## config.mk

```make
export PLATFORM = ihp-sg13g2
export DESIGN_NAME = note_sequencer_flat
export DESIGN_NICKNAME = d
export VERILOG_FILES = /design/src/rtl/note_pkg.sv /design/src/rtl/note_sequencer_if.sv /design/src/rtl/beat_timer.sv /design/src/rtl/note_sequencer.sv /design/src/flat_wrapper.sv
export SDC_FILE = /design/constraint.sdc
export NUM_CORES = 1
export LEC_CHECK = 0
export ABC_AREA = 1
export BUFFER_PORTS_ARGS = -buffer_cell sg13g2_buf_2
export CORE_ASPECT_RATIO = 1.25
export CORE_MARGIN = 20
export CORE_UTILIZATION = 45
export CTS_BUF_LIST = sg13g2_buf_8
export DETAILED_ROUTE_END_ITERATION = 8
export PLACE_DENSITY = 0.74
export REMOVE_ABC_BUFFERS = 1
export SKIP_CTS_REPAIR_TIMING = 1
export SYNTH_ARGS = -nofsm -noshare
export SYNTH_HDL_FRONTEND = slang
export SYNTH_HIERARCHICAL = 1
export SYNTH_SLANG_ARGS = --single-unit
```

## constraint.sdc

```tcl
create_clock -name clk -period 1.95 [get_ports clk]
set_clock_uncertainty 0.1 [all_clocks]
set_input_delay 0.39 -clock clk [delete_from_list [all_inputs] [get_ports clk]]
set_output_delay 0.39 -clock clk [all_outputs]
set_load 0.1 [all_outputs]
```

## src/rtl/note_pkg.sv

```systemverilog
// Shared note-word definitions for the song sequencer and the note ROM.
package note_pkg;

    localparam int unsigned NOTE_W   = 7;
    localparam int unsigned PITCH_W  = 4;
    localparam int unsigned DUR_W    = 3;
    localparam int unsigned ADDR_W   = 8;

    localparam int unsigned PITCH_HI = 6;
    localparam int unsigned PITCH_LO = 3;
    localparam int unsigned DUR_HI   = 2;
    localparam int unsigned DUR_LO   = 0;

    // A zero duration code marks the end of the song.
    localparam logic [DUR_W-1:0] DUR_END = 3'd0;

    typedef struct packed {
        logic [PITCH_W-1:0] pitch;
        logic [DUR_W-1:0]   dur;
    } note_t;

    typedef enum logic [1:0] {
        ST_IDLE  = 2'd0,
        ST_FETCH = 2'd1,
        ST_PLAY  = 2'd2,
        ST_DONE  = 2'd3
    } seq_state_t;

    function automatic note_t note_unpack(input logic [NOTE_W-1:0] word);
        note_t n;
        n.pitch = word[PITCH_HI:PITCH_LO];
        n.dur   = word[DUR_HI:DUR_LO];
        return n;
    endfunction

endpackage

```

## src/rtl/note_sequencer_if.sv

```systemverilog
// Control, ROM read port and note-event bus between the sequencer and its consumers.
interface note_sequencer_if;
    import note_pkg::*;

    logic                start;
    logic                pause;
    logic [ADDR_W-1:0]   addr;
    logic [NOTE_W-1:0]   notes;
    logic                note_valid;
    logic [PITCH_W-1:0]  note_pitch;
    logic [DUR_W-1:0]    note_dur;
    logic                playing;
    logic                done;

    modport master (
        input  start, pause, notes,
        output addr, note_valid, note_pitch, note_dur, playing, done
    );

    modport slave (
        output start, pause, notes,
        input  addr, note_valid, note_pitch, note_dur, playing, done
    );

endinterface

```

## src/rtl/beat_timer.sv

```systemverilog
// Loadable down-counter with hold and zero flag; stops at zero rather than wrapping.
module beat_timer #(
    parameter int unsigned CNT_W = 27
) (
    input  logic             clk,
    input  logic             rst,
    input  logic             load,
    input  logic [CNT_W-1:0] load_val,
    input  logic             en,
    input  logic             hold,
    output logic             zero_c
);

    logic [CNT_W-1:0] cnt_q;

    always_ff @(posedge clk or posedge rst) begin
        if (rst) begin
            cnt_q <= '0;
        end else if (load) begin
            cnt_q <= load_val;
        end else if (en && !hold && (cnt_q != '0)) begin
            cnt_q <= cnt_q - CNT_W'(1);
        end
    end

    assign zero_c = (cnt_q == '0);

endmodule

```

## src/rtl/note_sequencer.sv

```systemverilog
// Song playback engine: walks the note ROM, emits one-cycle note events and
// holds each note for its duration, with pause and restart.
module note_sequencer
    import note_pkg::*;
#(
    parameter int unsigned TICK_CYCLES = 12_500_000,
    parameter int unsigned SONG_LEN    = 59,
    parameter int unsigned CNT_W       = 27
) (
    input  logic              clk,
    input  logic              rst,
    note_sequencer_if.master  bus
);

    localparam logic [ADDR_W-1:0] LAST_ADDR = ADDR_W'(SONG_LEN - 1);
    localparam logic [CNT_W-1:0]  TICK_CNT  = CNT_W'(TICK_CYCLES);

    seq_state_t          state_q, state_d;
    logic [ADDR_W-1:0]   addr_q, addr_d;
    logic                valid_q, valid_d;
    logic [PITCH_W-1:0]  pitch_q, pitch_d;
    logic [DUR_W-1:0]    dur_q, dur_d;
    logic                playing_q, done_q;
    // Set on expiry of the last note: one closing cycle stands in for the FETCH slot.
    logic                fin_q, fin_d;

    note_t               cur_c;
    logic                tmr_load_c;
    logic [CNT_W-1:0]    tmr_val_c;
    logic                tmr_zero_c;

    assign cur_c = note_unpack(bus.notes);

    beat_timer #(
        .CNT_W (CNT_W)
    ) u_beat_timer (
        .clk      (clk),
        .rst      (rst),
        .load     (tmr_load_c),
        .load_val (tmr_val_c),
        .en       (state_q == ST_PLAY),
        .hold     (bus.pause),
        .zero_c   (tmr_zero_c)
    );

    // State and registered outputs
    always_ff @(posedge clk or posedge rst) begin
        if (rst) begin
            state_q   <= ST_IDLE;
            addr_q    <= '0;
            valid_q   <= 1'b0;
            pitch_q   <= '0;
            dur_q     <= '0;
            playing_q <= 1'b0;
            done_q    <= 1'b0;
            fin_q     <= 1'b0;
        end else begin
            state_q   <= state_d;
            addr_q    <= addr_d;
            valid_q   <= valid_d;
            pitch_q   <= pitch_d;
            dur_q     <= dur_d;
            playing_q <= (state_d == ST_FETCH) || (state_d == ST_PLAY);
            done_q    <= (state_d == ST_DONE);
            fin_q     <= fin_d;
        end
    end

    // Next state; start overrides everything, including pause and expiry
    always_comb begin
        state_d    = state_q;
        addr_d     = addr_q;
        valid_d    = 1'b0;
        pitch_d    = pitch_q;
        dur_d      = dur_q;
        fin_d      = fin_q;
        tmr_load_c = 1'b0;
        tmr_val_c  = (CNT_W'(cur_c.dur) * TICK_CNT) - CNT_W'(2);

        if (bus.start) begin
            state_d = ST_FETCH;
            addr_d  = '0;
            fin_d   = 1'b0;
        end else begin
            case (state_q)
                ST_IDLE: begin
                end
                ST_FETCH: begin
                    if (cur_c.dur == DUR_END) begin
                        state_d = ST_DONE;
                    end else begin
                        pitch_d    = cur_c.pitch;
                        dur_d      = cur_c.dur;
                        valid_d    = 1'b1;
                        tmr_load_c = 1'b1;
                        state_d    = ST_PLAY;
                    end
                end
                ST_PLAY: begin
                    if (fin_q) begin
                        state_d = ST_DONE;
                        fin_d   = 1'b0;
                    end else if (!bus.pause && tmr_zero_c) begin
                        if (addr_q == LAST_ADDR) begin
                            fin_d = 1'b1;
                        end else begin
                            addr_d  = addr_q + ADDR_W'(1);
                            state_d = ST_FETCH;
                        end
                    end
                end
                ST_DONE: begin
                end
                default: state_d = ST_IDLE;
            endcase
        end
    end

    assign bus.addr       = addr_q;
    assign bus.note_valid = valid_q;
    assign bus.note_pitch = pitch_q;
    assign bus.note_dur   = dur_q;
    assign bus.playing    = playing_q;
    assign bus.done       = done_q;

endmodule

```

## src/flat_wrapper.sv

```systemverilog
// flat-port wrapper written by rule: the top's interface ports become plain ports
module note_sequencer_flat import note_pkg::*;
#(
    parameter int unsigned TICK_CYCLES = 12_500_000,
    parameter int unsigned SONG_LEN    = 59,
    parameter int unsigned CNT_W       = 27
)
  (clk, rst, bus_start, bus_pause, bus_notes, bus_addr, bus_note_valid, bus_note_pitch, bus_note_dur, bus_playing, bus_done);
  note_sequencer_if bus_i ();
  input  logic clk;
  input  logic rst;
  input wire logic [$bits(bus_i.start)-1:0] bus_start;
  input wire logic [$bits(bus_i.pause)-1:0] bus_pause;
  input wire logic [$bits(bus_i.notes)-1:0] bus_notes;
  output wire logic [$bits(bus_i.addr)-1:0] bus_addr;
  output wire logic [$bits(bus_i.note_valid)-1:0] bus_note_valid;
  output wire logic [$bits(bus_i.note_pitch)-1:0] bus_note_pitch;
  output wire logic [$bits(bus_i.note_dur)-1:0] bus_note_dur;
  output wire logic [$bits(bus_i.playing)-1:0] bus_playing;
  output wire logic [$bits(bus_i.done)-1:0] bus_done;
  assign bus_i.start = bus_start;
  assign bus_i.pause = bus_pause;
  assign bus_i.notes = bus_notes;
  assign bus_addr = bus_i.addr;
  assign bus_note_valid = bus_i.note_valid;
  assign bus_note_pitch = bus_i.note_pitch;
  assign bus_note_dur = bus_i.note_dur;
  assign bus_playing = bus_i.playing;
  assign bus_done = bus_i.done;
  note_sequencer #(.TICK_CYCLES(TICK_CYCLES), .SONG_LEN(SONG_LEN), .CNT_W(CNT_W)) u_core (.clk(clk), .rst(rst), .bus(bus_i));
endmodule
```

Yosys cells after proc, flatten, opt, wreduce, memory -nomap -nowiden
Index checks and enable logic that the tools add are counted.

word-level totals
  flip-flop bits (word level) = 48
  input port bits = 11
  output and inout bits = 18
  logic and storage cells = 57

cells by class
  add/sub/neg operators = 3
  $mul = 1
  eq/ne operators = 8
  multiplexer cells = 21
  bitwise operators = 2
  reductions and logical operators = 13

operator list
  cell                                                                   number
  27-bit two-way mux                                                     2
  8-bit two-way mux                                                      5
  27-bit logical NOT                                                     1
  27-bit nonzero test                                                    1
  27-bit by 1-bit subtractor with 27-bit output (second input constant)  1
  27-bit by 2-bit subtractor with 27-bit output (second input constant)  1
  3-bit by 19-bit multiplier with 22-bit output (second input constant)  1
  1-bit two-way mux                                                      9
  8-bit by 1-bit adder with 8-bit output (second input constant)         1
  8-bit by 6-bit == test with 1-bit output (second input constant)       1
  2-bit two-way mux                                                      4
  2-bit == test (second input constant)                                  3
  2-bit nonzero test                                                     3
  2-bit by 1-bit == test with 1-bit output (second input constant)       2
  2-bit inequality test (second input constant)                          2
  2-bit one-hot mux with 2 select lines                                  1
  4-bit AND reduction                                                    1
  1-bit logical AND                                                      3
  3-bit logical NOT                                                      1
  3-bit AND reduction                                                    1
  1-bit inverter                                                         2
  1-bit logical NOT                                                      1
  1-bit logical OR                                                       1

Longest topological paths before layout
Gate-level depths: netlist (run 1).

  depth after elaboration = 8
  depth in mapped cells = 15
  depth with buffers taken out = 14

Hierarchy
Netlist (run 1), hierarchy kept.

by module, submodules not included
  module          times used  cells each  area each (um2)  seq. area each (um2)
  beat_timer      1           249         3187.8           1322.7
  note_sequencer  1           142         2148.2           1028.8

Least setup slack after synthesis (run 1)
OpenSTA, ideal clock, no wires.

  path type = register to register
  start point = register u_core.u_beat_timer.cnt_q[0]
  end point = register u_core.addr_q[1], in the netlist u_core/bus.addr[1]
  library setup time = 0.123 ns
  arrival = 1.716 ns
  required time = 1.727 ns
  setup slack = 0.012 ns
  cell stages (with the launch flop) = 16
  path buffers = 1
  clock period less this slack = 1.938 ns
  cell sequence = dfrbpq_1 -> nor2_2 -> nand4_1 -> nor3_2 -> nand3_1 -> nor3_2 -> nand3_1 -> inv_1 -> inv_2 -> nor3_2 -> nand2_2 -> a21oi_2 -> inv_4 -> buf_8 -> nand2_1 -> o21ai_1

on the way
  cells in the longest elaborated chain, start to end = 4

RTL lines
  element                        line                   source
  from (decl)                    beat_timer.sv:14       logic [CNT_W-1:0] cnt_q;
  from (signal assigned)         beat_timer.sv:20       cnt_q <= load_val;
  from (signal assigned)         beat_timer.sv:22       cnt_q <= cnt_q - CNT_W'(1);
  27-bit logical NOT             beat_timer.sv:26       assign zero_c = (cnt_q == '0);
  named net u_core.tmr_zero_c    note_sequencer.sv:30   logic tmr_zero_c;
  1-bit logical AND              note_sequencer.sv:103  end else if (!bus.pause && tmr_zero_c) begin
  2-bit nonzero test (no line)   n/a
  4-bit AND reduction (no line)  n/a
  to (signal assigned)           note_sequencer.sv:59   addr_q <= addr_d;
  to (decl)                      note_sequencer.sv:19   logic [ADDR_W-1:0] addr_q, addr_d;

The timed path passes the listed nets, and every way through them passes these cells.
A chain may end at the register's enable or synchronous reset.

Final worst setup path (run 1)
  start point = register u_core.u_beat_timer.cnt_q[0]
  end point = register u_core.addr_q[2], in the netlist u_core/bus.addr[2]

Same word-level chain as after synthesis.

==> impl_metrics.py, run 1 <==
metrics = {
    "run_status": {
        "outcome": "completed",
    },
    "logic_synthesis": {
        "yosysUniqueCellTypes": 31,
        "ys_top_cells_by_area": "dfrbpq_1, nand2_1, nand3_1",
        "synth_top_area_share_pct": 44.1,
        "synth_area_mm2": 0.00534,
        "syn_area_per_cell_um2": 13.6,
        "syn_inst": 391,
        "synth_top_cell_by_area": "dfrbpq_1",
        "yosys_warnings": 5,
        "ys_seq_area_share_pct": 44.1,
        "synth-seq-cells": 48,
        "synth_flop_cell": "dfrbpq_1",
    },
    "detailed_routing": {
        "wl_um": 9600,
        "drcViolationCount": 0,
        "dr.pass1.iters": 4,
        "routed_via_density": 5.83,
        "drt_iter0_markers": 176,
        "vias": 2689,
        "wl_per_cell_um": 20.8,
        "ant_nets": 0,
    },
    "sta": {
        "timing.final.ws_setup_ns": 0.0736,
        "grt_setup_unrepaired": "yes",
        "tightestPinTransition_ns": 0.249,
        "layout_min_cycle_time_ns": 1.88,
        "clock.fmax_mhz": 533,
        "drv_slew": 0,
        "setup_viol": 0,
        "maxSlewHeadroom_pct": 90.1,
        "hold_viol_final": 0,
        "fanout_violations": 0,
        "min_period_over_period_pct": 96.2,
        "tns_ns": 0,
    },
    "placed_design": {
        "place.gp.congestion": 0.501,
        "dp_cells": 443,
        "dp_hpwl_um": 7430,
        "post-place-ws_ns": 0.0597,
        "io_buffers": 28,
    },
    "clock_tree": {
        "clock_latency_ns": 0.17,
        "cts_root_buf": "buf_8",
        "path_clk_slew_ns": 0.03,
        "cts_buffers": 9,
        "cts_sinks": 48,
        "cts_max_path_buffers": 2,
        "cts_tree": "done",
        "cts_max_level": 3,
    },
    "worst_hold_path": {
        "hold_class": "register to register",
    },
    "setup_path": {
        "crit_arrival_ns": 1.83,
        "critPathLaunchType": "register",
        "required_ns": 1.90,
        "endpoint_kind": "register",
        "path_class": "register to register",
        "crit_path_max_fanout": 6,
    },
    "power": {
        "intPower_mw": 2.47,
        "p_sw_share_pct": 30.3,
        "p_clk_share_pct": 16.5,
        "p_sw_mw": 1.07,
        "total_power_mw": 3.55,
        "vdd_drop_max_mv": 4.91,
        "p_comb_share_pct": 28.6,
        "p_leak_nw": 362,
        "p_seq_share_pct": 55.0,
        "cellPowerDensity_mw_per_mm2": 591,
    },
    "final_layout": {
        "fill_cells": 675,
        "regArea_mm2": 0.00236,
        "fin_nets": 474,
        "utilization_pct": 52.8,
        "stdcell_count": 461,
        "final_common_cell": "nand2_1",
        "final_layout_size_suffix_gt1_share_pct": 15.2,
        "area_growth_pct": 12.4,
        "final_cell_mix": "nand2_1, nand3_1, dfrbpq_1, buf_1, inv_1",
        "antenna-diode-count": 0,
        "multi_input_area_mm2": 0.00253,
    },
    "floorplan": {
        "n_tap_cell": 0,
        "fp.coreArea_mm2": 0.0114,
        "die-area_mm2": 0.0222,
        "num_rows": 31,
        "die_width_um": 137,
        "fp.dieH_um": 162,
        "initial_core_util_pct": 47.0,
        "io_pins": 29,
    },
    "global_route": {
        "overflow": 0,
        "grt_max_degree": 9,
        "track_usage_pct": 5.93,
        "antenna_found_initial": 0,
        "grt_pass1_wl_um": 15300,
        "grt_pass1_vias": 2536,
    },
    "job": {
        "max-cap-violations": 0,
    },
}
## metrics by stage
| step | area, um^2 | hold WS (ns) |
|---|---|---|
| 5_1_grt | 6000 | 0.211 |
| 6_report | 6000 | 0.194 |
| 4_1_cts | 5910 | 0.196 |
| 3_3_place_gp | 5700 | 0.182 |
| 2_1_floorplan | 5200 | 0.165 |
| 3_5_place_dp | 5700 | 0.188 |
## final timing paths
kind / from / end / slack (ns) / cells after the start
setup / recovery: u_core/u_beat_timer/cnt_q[0] / u_core/bus.addr[2] / 0.07 / 16
hold / removal: u_core/bus.note_dur[0] / u_core/bus.note_dur[0] / 0.19 / 2
setup reg to reg: u_core/u_beat_timer/cnt_q[0] / u_core/bus.addr[2] / 0.07 / 16
hold reg to reg: u_core/bus.note_dur[0] / u_core/bus.note_dur[0] / 0.19 / 2
max in group asynchronous: rst / u_core/u_beat_timer/cnt_q[22] / 0.99 / 3
min in group asynchronous: rst / u_core/bus.note_valid / 0.42 / 2
## worst max-delay path: stages, from the launching register on
cell	delay (ns)
dfrbpq_2	0.20
nor2_2	0.09
nand4_1	0.15
nor3_2	0.13
nand3_1	0.09
buf_4	0.10
nor3_2	0.11
nand3_1	0.10
inv_1	0.07
inv_2	0.04
nor3_2	0.12
nand2_2	0.08
a21oi_2	0.12
inv_4	0.06
buf_1	0.09
nand2_1	0.04
nand2_1	0.06
## sequential cells by signal (all words and copies together) (netlist names)
signal / cells
u_core/bus.playing: 1
u_core/bus.addr: 8
u_core/fin_q: 1
u_core/bus.note_valid: 1
u_core/bus.note_dur: 3
u_core/state_q: 2
u_core/bus.note_pitch: 4
u_core/u_beat_timer/cnt_q: 27
u_core/bus.done: 1
## synth_stat cells (all sizes together) (2+ instances only)
library cell / count
nand3: 56
nor4: 4
o21ai: 28
a22oi: 2
xor2: 4
xnor2: 10
nor3: 4
nor2: 23
nor2b: 7
buf: 14
nand2: 118
inv: 43
dfrbpq: 48
nand4: 2
a21oi: 10
mux2: 4
nand2b: 9
## cells by family after synthesis
kind of cell,after synthesis,synth area share [%]
compound gates,41,7.31
xor+xnor,14,3.81
buf+inv,57,8.16
flops,48,44.1
mux,4,1.36
other cells,2,0.272
simple gates,225,35.0
## power groups by stage
stage / sequential, mW / combinational (mW) / clock [mW]
2_1_floorplan: 2.17 / 0.534 / 0
3_3_place_gp: 1.95 / 0.981 / 0
3_5_place_dp: 1.96 / 0.995 / 0
4_1_cts: 1.95 / 1.00 / 0.596
5_1_grt: 1.98 / 1.11 / 0.626
6_report: 1.95 / 1.01 / 0.584
## layer usage
layer | wire (um) | vias up | share of wire [%] | track usage, %
Metal1 | - | 1434 | - | -
Metal2 | 5320 | 1176 | 55 | 16.3
Metal4 | 433 | 0 | 4.5 | 0
Metal5 | 0 | - | 0 | 0
Metal3 | 3860 | 79 | 40 | 8.49
## final cells by class
class                      count  share of cell area, %
sequential                    48                   39.3
timing repair buffer          69                   9.68
multi-input combinational    284                   42.2
clock buffer                   9                   3.54
tie                            8                  0.968
inverter                      43                   4.32
Power figures use the tool's default switching activity.
==> run 2, diff against run 1 <==
Settings changed: ABC_AREA 1 to unset, CORE_ASPECT_RATIO 1.25 to unset, SYNTH_HIERARCHICAL 1 to unset.
==> run 2 against run 1 <==
  * Sequential cell count stayed put
  * Critical path depth down 10
  * Sequential power decreased by 18%
==> impl_metrics.py, run 2 <==
metrics = {
    "run_status": {
        "outcome": "completed",
    },
    "logic_synthesis": {
        "ys_seq_area_share_pct": 48.7,
        "synth_top_area_share_pct": 48.7,
        "synth-seq-cells": 48,
        "syn_inst": 302,
        "synth_area_mm2": 0.00483,
        "syn_area_per_cell_um2": 16.0,
        "yosysUniqueCellTypes": 27,
        "ys_top_cells_by_area": "dfrbpq_1, mux2_1, nor2_1",
        "synth.mux.area_fraction_pct": 5.26,
        "synth_top_cell_by_area": "dfrbpq_1",
        "synth-xor-area-share_pct": 1.50,
        "synth-simple-area-share_pct": 30.5,
        "yosys_warnings": 1,
        "synth_flop_cell": "dfrbpq_1",
        "synth_compound_area_share_pct": 10.7,
        "synth_comb_area_leader": "simple AND/OR/NAND/NOR gates",
        "yosysMostFrequentCell": "dfrbpq_1",
        "netlist_top_cells_count": "dfrbpq_1, nor2_1, nand2_1",
    },
    "placed_design": {
        "dp_hpwl_um": 6590,
        "io_buffers": 28,
        "placed_area_mm2": 0.00522,
        "place.gp.congestion": 0.461,
    },
    "clock_tree": {
        "cts_sinks": 48,
        "cts_buffers": 9,
        "cts_max_path_buffers": 2,
        "cts_max_level": 3,
        "cts_root_buf": "buf_8",
        "path_clk_slew_ns": 0.03,
        "cts_tree": "done",
        "clock_latency_ns": 0.18,
    },
    "floorplan": {
        "initial_core_util_pct": 47.6,
        "num_rows": 26,
        "fp.dieH_um": 144,
        "fp.coreArea_mm2": 0.0101,
        "die-area_mm2": 0.0206,
        "die_width_um": 144,
        "io_pins": 29,
        "n_tap_cell": 0,
    },
    "sta": {
        "fanout_violations": 0,
        "setup_viol": 0,
        "layout_min_cycle_time_ns": 1.69,
        "maxSlewHeadroom_pct": 86.5,
        "min_period_over_period_pct": 86.5,
        "clock.fmax_mhz": 593,
        "drv_slew": 0,
        "grt_setup_unrepaired": "no",
        "hold_viol_final": 0,
        "tns_ns": 0,
        "tightestPinTransition_ns": 0.339,
    },
    "final_layout": {
        "antenna-diode-count": 0,
        "area_growth_pct": 12.5,
        "regMostFlops": "u_core.u_beat_timer.cnt_q",
        "fin_nets": 367,
        "fill_cells": 577,
        "largest_reg_flops": 27,
        "final_cell_mix": "dfrbpq_1, nor2_1, buf_2, nand2_1, buf_1",
        "stdcell_area_mm2": 0.00543,
        "final_common_cell": "dfrbpq_1",
        "final_layout_size_suffix_gt1_share_pct": 11.9,
    },
    "setup_path": {
        "critPathLaunchType": "register",
        "critPathBufInv": 1,
        "path_cells": "or4_1 -> nor4_2 -> buf_1 -> nand4_1 -> nor2_1 -> or3_1",
        "critical_path.max_stage_delay_ns": 0.34,
        "crit_path_max_fanout": 8,
        "required_ns": 1.91,
        "crit_arrival_ns": 1.65,
        "endpoint_kind": "register",
        "slowest_stage": "nand4_1",
        "critPathTopFamily": "simple AND/OR/NAND/NOR gates",
        "path_class": "register to register",
    },
    "global_route": {
        "use_metal3_pct": 9.52,
        "grt_max_degree": 9,
        "use_metal4_pct": 0.115,
        "grt_util_metal2_pct": 15.4,
        "grt.busiest_layer": "Metal2",
        "grt_pass1_vias": 2312,
        "overflow": 0,
        "antenna_found_initial": 0,
        "track_usage_pct": 6.09,
        "grt_pass1_wl_um": 14100,
    },
    "power": {
        "cellPowerDensity_mw_per_mm2": 489,
        "vdd_drop_max_mv": 2.73,
        "total_power_mw": 2.66,
        "p_leak_nw": 322,
    },
    "detailed_routing": {
        "drcViolationCount": 0,
        "vias": 2312,
        "wl_per_cell_um": 24.2,
        "ant_nets": 0,
        "drt_iter0_markers": 137,
        "wl_um": 8570,
        "routed_via_density": 6.53,
        "dr.pass1.iters": 4,
    },
    "job": {
        "max-cap-violations": 0,
    },
    "worst_hold_path": {
        "hold_class": "register to register",
    },
}
[run 2: changes by cell type after synthesis, moves of 8 or more]
| cell | change |
|---|---|
| inv_1 | -23 |
| and2_1 | +8 |
| o21ai_1 | -9 |
| nor3_1 | +18 |
| nor2_1 | +15 |
| nand2_1 | -87 |
| nand3_1 | -49 |
| a21oi_1 | +15 |
| mux2_1 | +10 |
[run 2: final cells by class]
cell class | instances | area [um^2] | share of cell area [%]
clock buffers | 9 | 212 | 3.91
inverters | 12 | 65.3 | 1.20
multi-input cells | 229 | 2320 | 42.7
repair buffers | 56 | 484 | 8.92
flip-flops and latches | 48 | 2350 | 43.3
[run 2: path summary, 6_finish.rpt]
| kind | to | cells after the start | slack [ns] | from |
|---|---|---|---|---|
| max | u_core.u_beat_timer.cnt_q[21] | 6 | 0.26 | u_core.u_beat_timer.cnt_q[7] |
| min | u_core.bus.note_dur[2] | 2 | 0.18 | u_core.bus.note_dur[2] |
| max reg2reg | u_core.u_beat_timer.cnt_q[21] | 6 | 0.26 | u_core.u_beat_timer.cnt_q[7] |
| min reg2reg | u_core.bus.note_dur[2] | 2 | 0.18 | u_core.bus.note_dur[2] |
| max in group asynchronous | u_core.u_beat_timer.cnt_q[11] | 4 | 0.81 | rst |
| min in group asynchronous | u_core.state_q[1] | 2 | 0.49 | rst |
[run 2: power breakdown]
part	total (mW)	switching (mW)	internal [mW]
Clock	0.578	0.239	0.339
Sequential	1.60	0.0876	1.51
Combinational	0.477	0.319	0.158
Total	2.66	0.645	2.01
[run 2: routing by layer]
metal	wire [um]	up-vias	share of wire, %
Metal1	-	1216	-
Metal2	4590	1046	54
Metal3	3750	48	44
Metal4	220	2	2.6
Metal5	3	-	0.035
[run 2: cell families (layout without fill, tap and decap cells)]
kind of cell | after synthesis | after routing
and+or+nand+nor | 157 | 157
AOI/OAI and AO/OA | 53 | 53
DFF | 48 | 48
buffers and inverters | 25 | 77
muxes | 14 | 14
xor gates and xnor gates | 5 | 5
[run 2: stage by stage]
stage                     hold slack [ns]  cells  worst slack (ns)  util [%]
after floorplan                     0.189    289            0.0803         -
after global placement              0.176    345             0.286      51.4
after detailed placement            0.182    345             0.264      51.4
after CTS                           0.185    354             0.309      53.5
after global routing                0.203    354             0.146      53.5
final                               0.182    354             0.264      53.5
[run 2: worst register-to-register path: stages (launching register included)]
cell      delay, ns
dfrbpq_1       0.21
or4_1          0.27
nor4_2         0.18
buf_1          0.19
nand4_1        0.34
nor2_1         0.17
or3_1          0.12
==> run 3, diff against run 2 <==
Settings changed: GPL_TIMING_DRIVEN set to 0, SYNTH_HIERARCHICAL set to 1.
==> run 3 against run 2 <==
  * Cell count decreased by 2.8%
  * Non-clock buffer count increased by 10
  * Sequential cell count is the same
  * Clock power about the same
  * Utilization is 0.25 points higher
  * Synthesized cell count fell by 8.3%
  * Cell area increased by 0.47%
  * Hold slack better by 0.033 ns
  * Sequential share of layout area down 0.20 points
  * Fmax fell by 7.5%
  * Area after synthesis shrank 0.38%
  * Total power is 8.4% higher
  * Critical endpoint is now u_core/bus.addr[7]
  * Largest cell class unchanged
  * Highest routed layer is now Metal4
==> impl_metrics.py, run 3 <==
metrics = {
    "sta": {
        "layout_min_cycle_time_ns": 1.82,
        "clock.fmax_mhz": 548,
        "tns_ns": 0,
        "maxSlewHeadroom_pct": 89.1,
        "drv_slew": 0,
        "tightestPinTransition_ns": 0.273,
        "whs_ns": 0.215,
        "fanout_violations": 0,
        "min_period_over_period_pct": 93.5,
        "grt_setup_unrepaired": "no",
        "timing.final.ws_setup_ns": 0.126,
        "hold_viol_final": 0,
        "setup_viol": 0,
    },
    "power": {
        "p_sw_mw": 0.713,
        "p_seq_share_pct": 60.6,
        "p_comb_share_pct": 19.4,
        "intPower_mw": 2.17,
        "p_leak_nw": 320,
        "p_sw_share_pct": 24.8,
        "p_clk_share_pct": 20.0,
        "cellPowerDensity_mw_per_mm2": 528,
        "vdd_drop_max_mv": 4.16,
        "total_power_mw": 2.88,
    },
    "setup_path": {
        "cp_common_cell": "nor4_2",
        "rr_worst_depth": 9,
        "crit-reg2reg-capture": "u_core/bus.addr[7]",
        "r2r_start": "u_core/u_beat_timer/cnt_q[13]",
        "required_ns": 1.90,
        "slowest_stage": "or4_1",
        "crit_arrival_ns": 1.77,
        "endpoint_kind": "register",
        "critPathBufInv": 1,
        "path_class": "register to register",
        "critPathLaunchType": "register",
        "critPathTopFamily": "simple AND/OR/NAND/NOR gates",
        "r2r_setup_slack_ns": 0.13,
        "path_cells": "or4_1 -> nor4_2 -> and4_1 -> buf_4 -> nand2b_2 -> nor4_2 -> nand4_1 -> xor2_1 -> nor2_1",
        "critical_path.max_stage_delay_ns": 0.28,
        "crit_path_max_fanout": 8,
    },
    "global_route": {
        "track_usage_pct": 5.64,
        "grt_max_degree": 9,
        "grt_pass1_wl_um": 13000,
        "overflow": 0,
        "grt_pass1_vias": 2150,
        "antenna_found_initial": 0,
    },
    "floorplan": {
        "die_width_um": 143,
        "fp.dieH_um": 143,
        "io_pins": 29,
        "die-area_mm2": 0.0206,
        "n_tap_cell": 0,
        "num_rows": 26,
        "initial_core_util_pct": 47.4,
        "fp.coreArea_mm2": 0.0101,
    },
    "clock_tree": {
        "cts_buffers": 9,
        "path_clk_slew_ns": 0.03,
        "cts_tree": "done",
        "cts_max_path_buffers": 2,
        "cts_root_buf": "buf_8",
        "cts_max_level": 3,
        "cts_sinks": 48,
        "clock_latency_ns": 0.17,
    },
    "placed_design": {
        "dp_cells": 323,
        "placed_area_mm2": 0.00514,
        "io_buffers": 28,
        "dp_hpwl_um": 6330,
        "place.gp.congestion": 0.517,
        "post-place-ws_ns": -0.167,
    },
    "logic_synthesis": {
        "ys_seq_area_share_pct": 48.9,
        "netlist_top_cells_count": "dfrbpq_1, o21ai_1, xnor2_1",
        "synth_top_area_share_pct": 48.9,
        "synth_flop_cell": "dfrbpq_1",
        "synth_top_cell_by_area": "dfrbpq_1",
        "synth-seq-cells": 48,
        "ys_top_cells_by_area": "dfrbpq_1, xnor2_1, o21ai_1",
        "yosys_warnings": 5,
        "yosysMostFrequentCell": "dfrbpq_1",
        "syn_area_per_cell_um2": 17.4,
        "synth_area_mm2": 0.00481,
        "yosysUniqueCellTypes": 35,
        "syn_inst": 277,
    },
    "final_layout": {
        "final_cell_mix": "dfrbpq_1, buf_1, buf_2, o21ai_1, xnor2_1",
        "final_common_cell": "dfrbpq_1",
        "antenna-diode-count": 0,
        "final_layout_size_suffix_gt1_share_pct": 15.4,
        "fill_cells": 564,
        "regMostFlops": "u_core/u_beat_timer/cnt_q",
        "utilization_pct": 53.8,
        "stdcell_area_mm2": 0.00546,
        "stdcell_count": 344,
        "fin_nets": 357,
        "largest_reg_flops": 27,
        "area_growth_pct": 13.4,
    },
    "job": {
        "max-cap-violations": 0,
    },
    "worst_hold_path": {
        "worstHoldStart": "u_core/bus.note_pitch[2]",
        "worstHoldEndpoint": "u_core/bus.note_pitch[2]",
        "hold_class": "register to register",
        "hold_depth": 1,
    },
    "detailed_routing": {
        "routed_via_density": 6.26,
        "drt_iter0_markers": 169,
        "dr.pass1.iters": 4,
        "drcViolationCount": 0,
        "wl_um": 8340,
        "vias": 2152,
        "ant_nets": 0,
        "wl_per_cell_um": 24.2,
    },
    "run_status": {
        "outcome": "completed",
    },
}
==> run 3: changes by cell type after synthesis, sizes merged, moves of 5 or more <==
| cell | delta |
|---|---|
| nor2b | -7 |
| o21ai | +9 |
| and2 | -6 |
| xnor2 | +22 |
| and3 | -5 |
| a21oi | -21 |
| nor2 | -11 |
==> run 3: layout make-up <==
type | count | area (um^2) | area share [%]
Timing Repair Buffer | 66 | 537 | 9.84
Sequential cell | 48 | 2350 | 43.1
Multi-Input combinational cell | 201 | 2230 | 40.9
Inverter | 12 | 65.3 | 1.20
Tie cell | 8 | 58.1 | 1.06
Clock buffer | 9 | 212 | 3.89
==> run 3: worst reg2reg max path, stage delays in order, from the launching register on <==
cell      delay (ns)
dfrbpq_1        0.20
or4_1           0.28
nor4_2          0.19
and4_1          0.22
buf_4           0.12
nand2b_2        0.08
nor4_2          0.18
nand4_1         0.14
xor2_1          0.13
nor2_1          0.07
==> run 3: logic make-up after synthesis <==
kind of cell,Yosys count,share of synthesized area [%]
buffers and inverters,26,4.64
other,2,0.302
and+or+nand+nor,119,24.3
DFF,48,48.9
muxes,12,4.53
xor gates and xnor gates,31,9.36
AOI/OAI and AO/OA,39,7.96
==> run 3: worst max path at each step <==
stage | from | endpoint | cells after the start
floorplan | bus_start | u_core/u_beat_timer/cnt_q[19] | 5
global placement | bus_notes[2] | u_core/u_beat_timer/cnt_q[19] | 6
detailed placement | u_core/u_beat_timer/cnt_q[12] | u_core/bus.addr[5] | 9
CTS | u_core/u_beat_timer/cnt_q[12] | u_core/bus.addr[4] | 9
global route | u_core/u_beat_timer/cnt_q[13] | u_core/bus.addr[7] | 9
finish | u_core/u_beat_timer/cnt_q[13] | u_core/bus.addr[7] | 9
==> run 3: layer usage <==
layer,global-route usage [%],wire length (um),vias up
Metal5,0,0,-
Metal4,0.0460,281,0
Metal1,-,-,1124
Metal2,14.3,4500,977
Metal3,8.88,3550,51
==> run 3: power by group through the flow <==
stage	combinational [mW]	clock, mW	sequential [mW]
6_report	0.558	0.576	1.75
5_1_grt	0.597	0.611	1.76
4_1_cts	0.548	0.580	1.74
3_5_place_dp	0.548	0	1.75
3_3_place_gp	0.527	0	1.74
2_1_floorplan	0.268	0	1.88
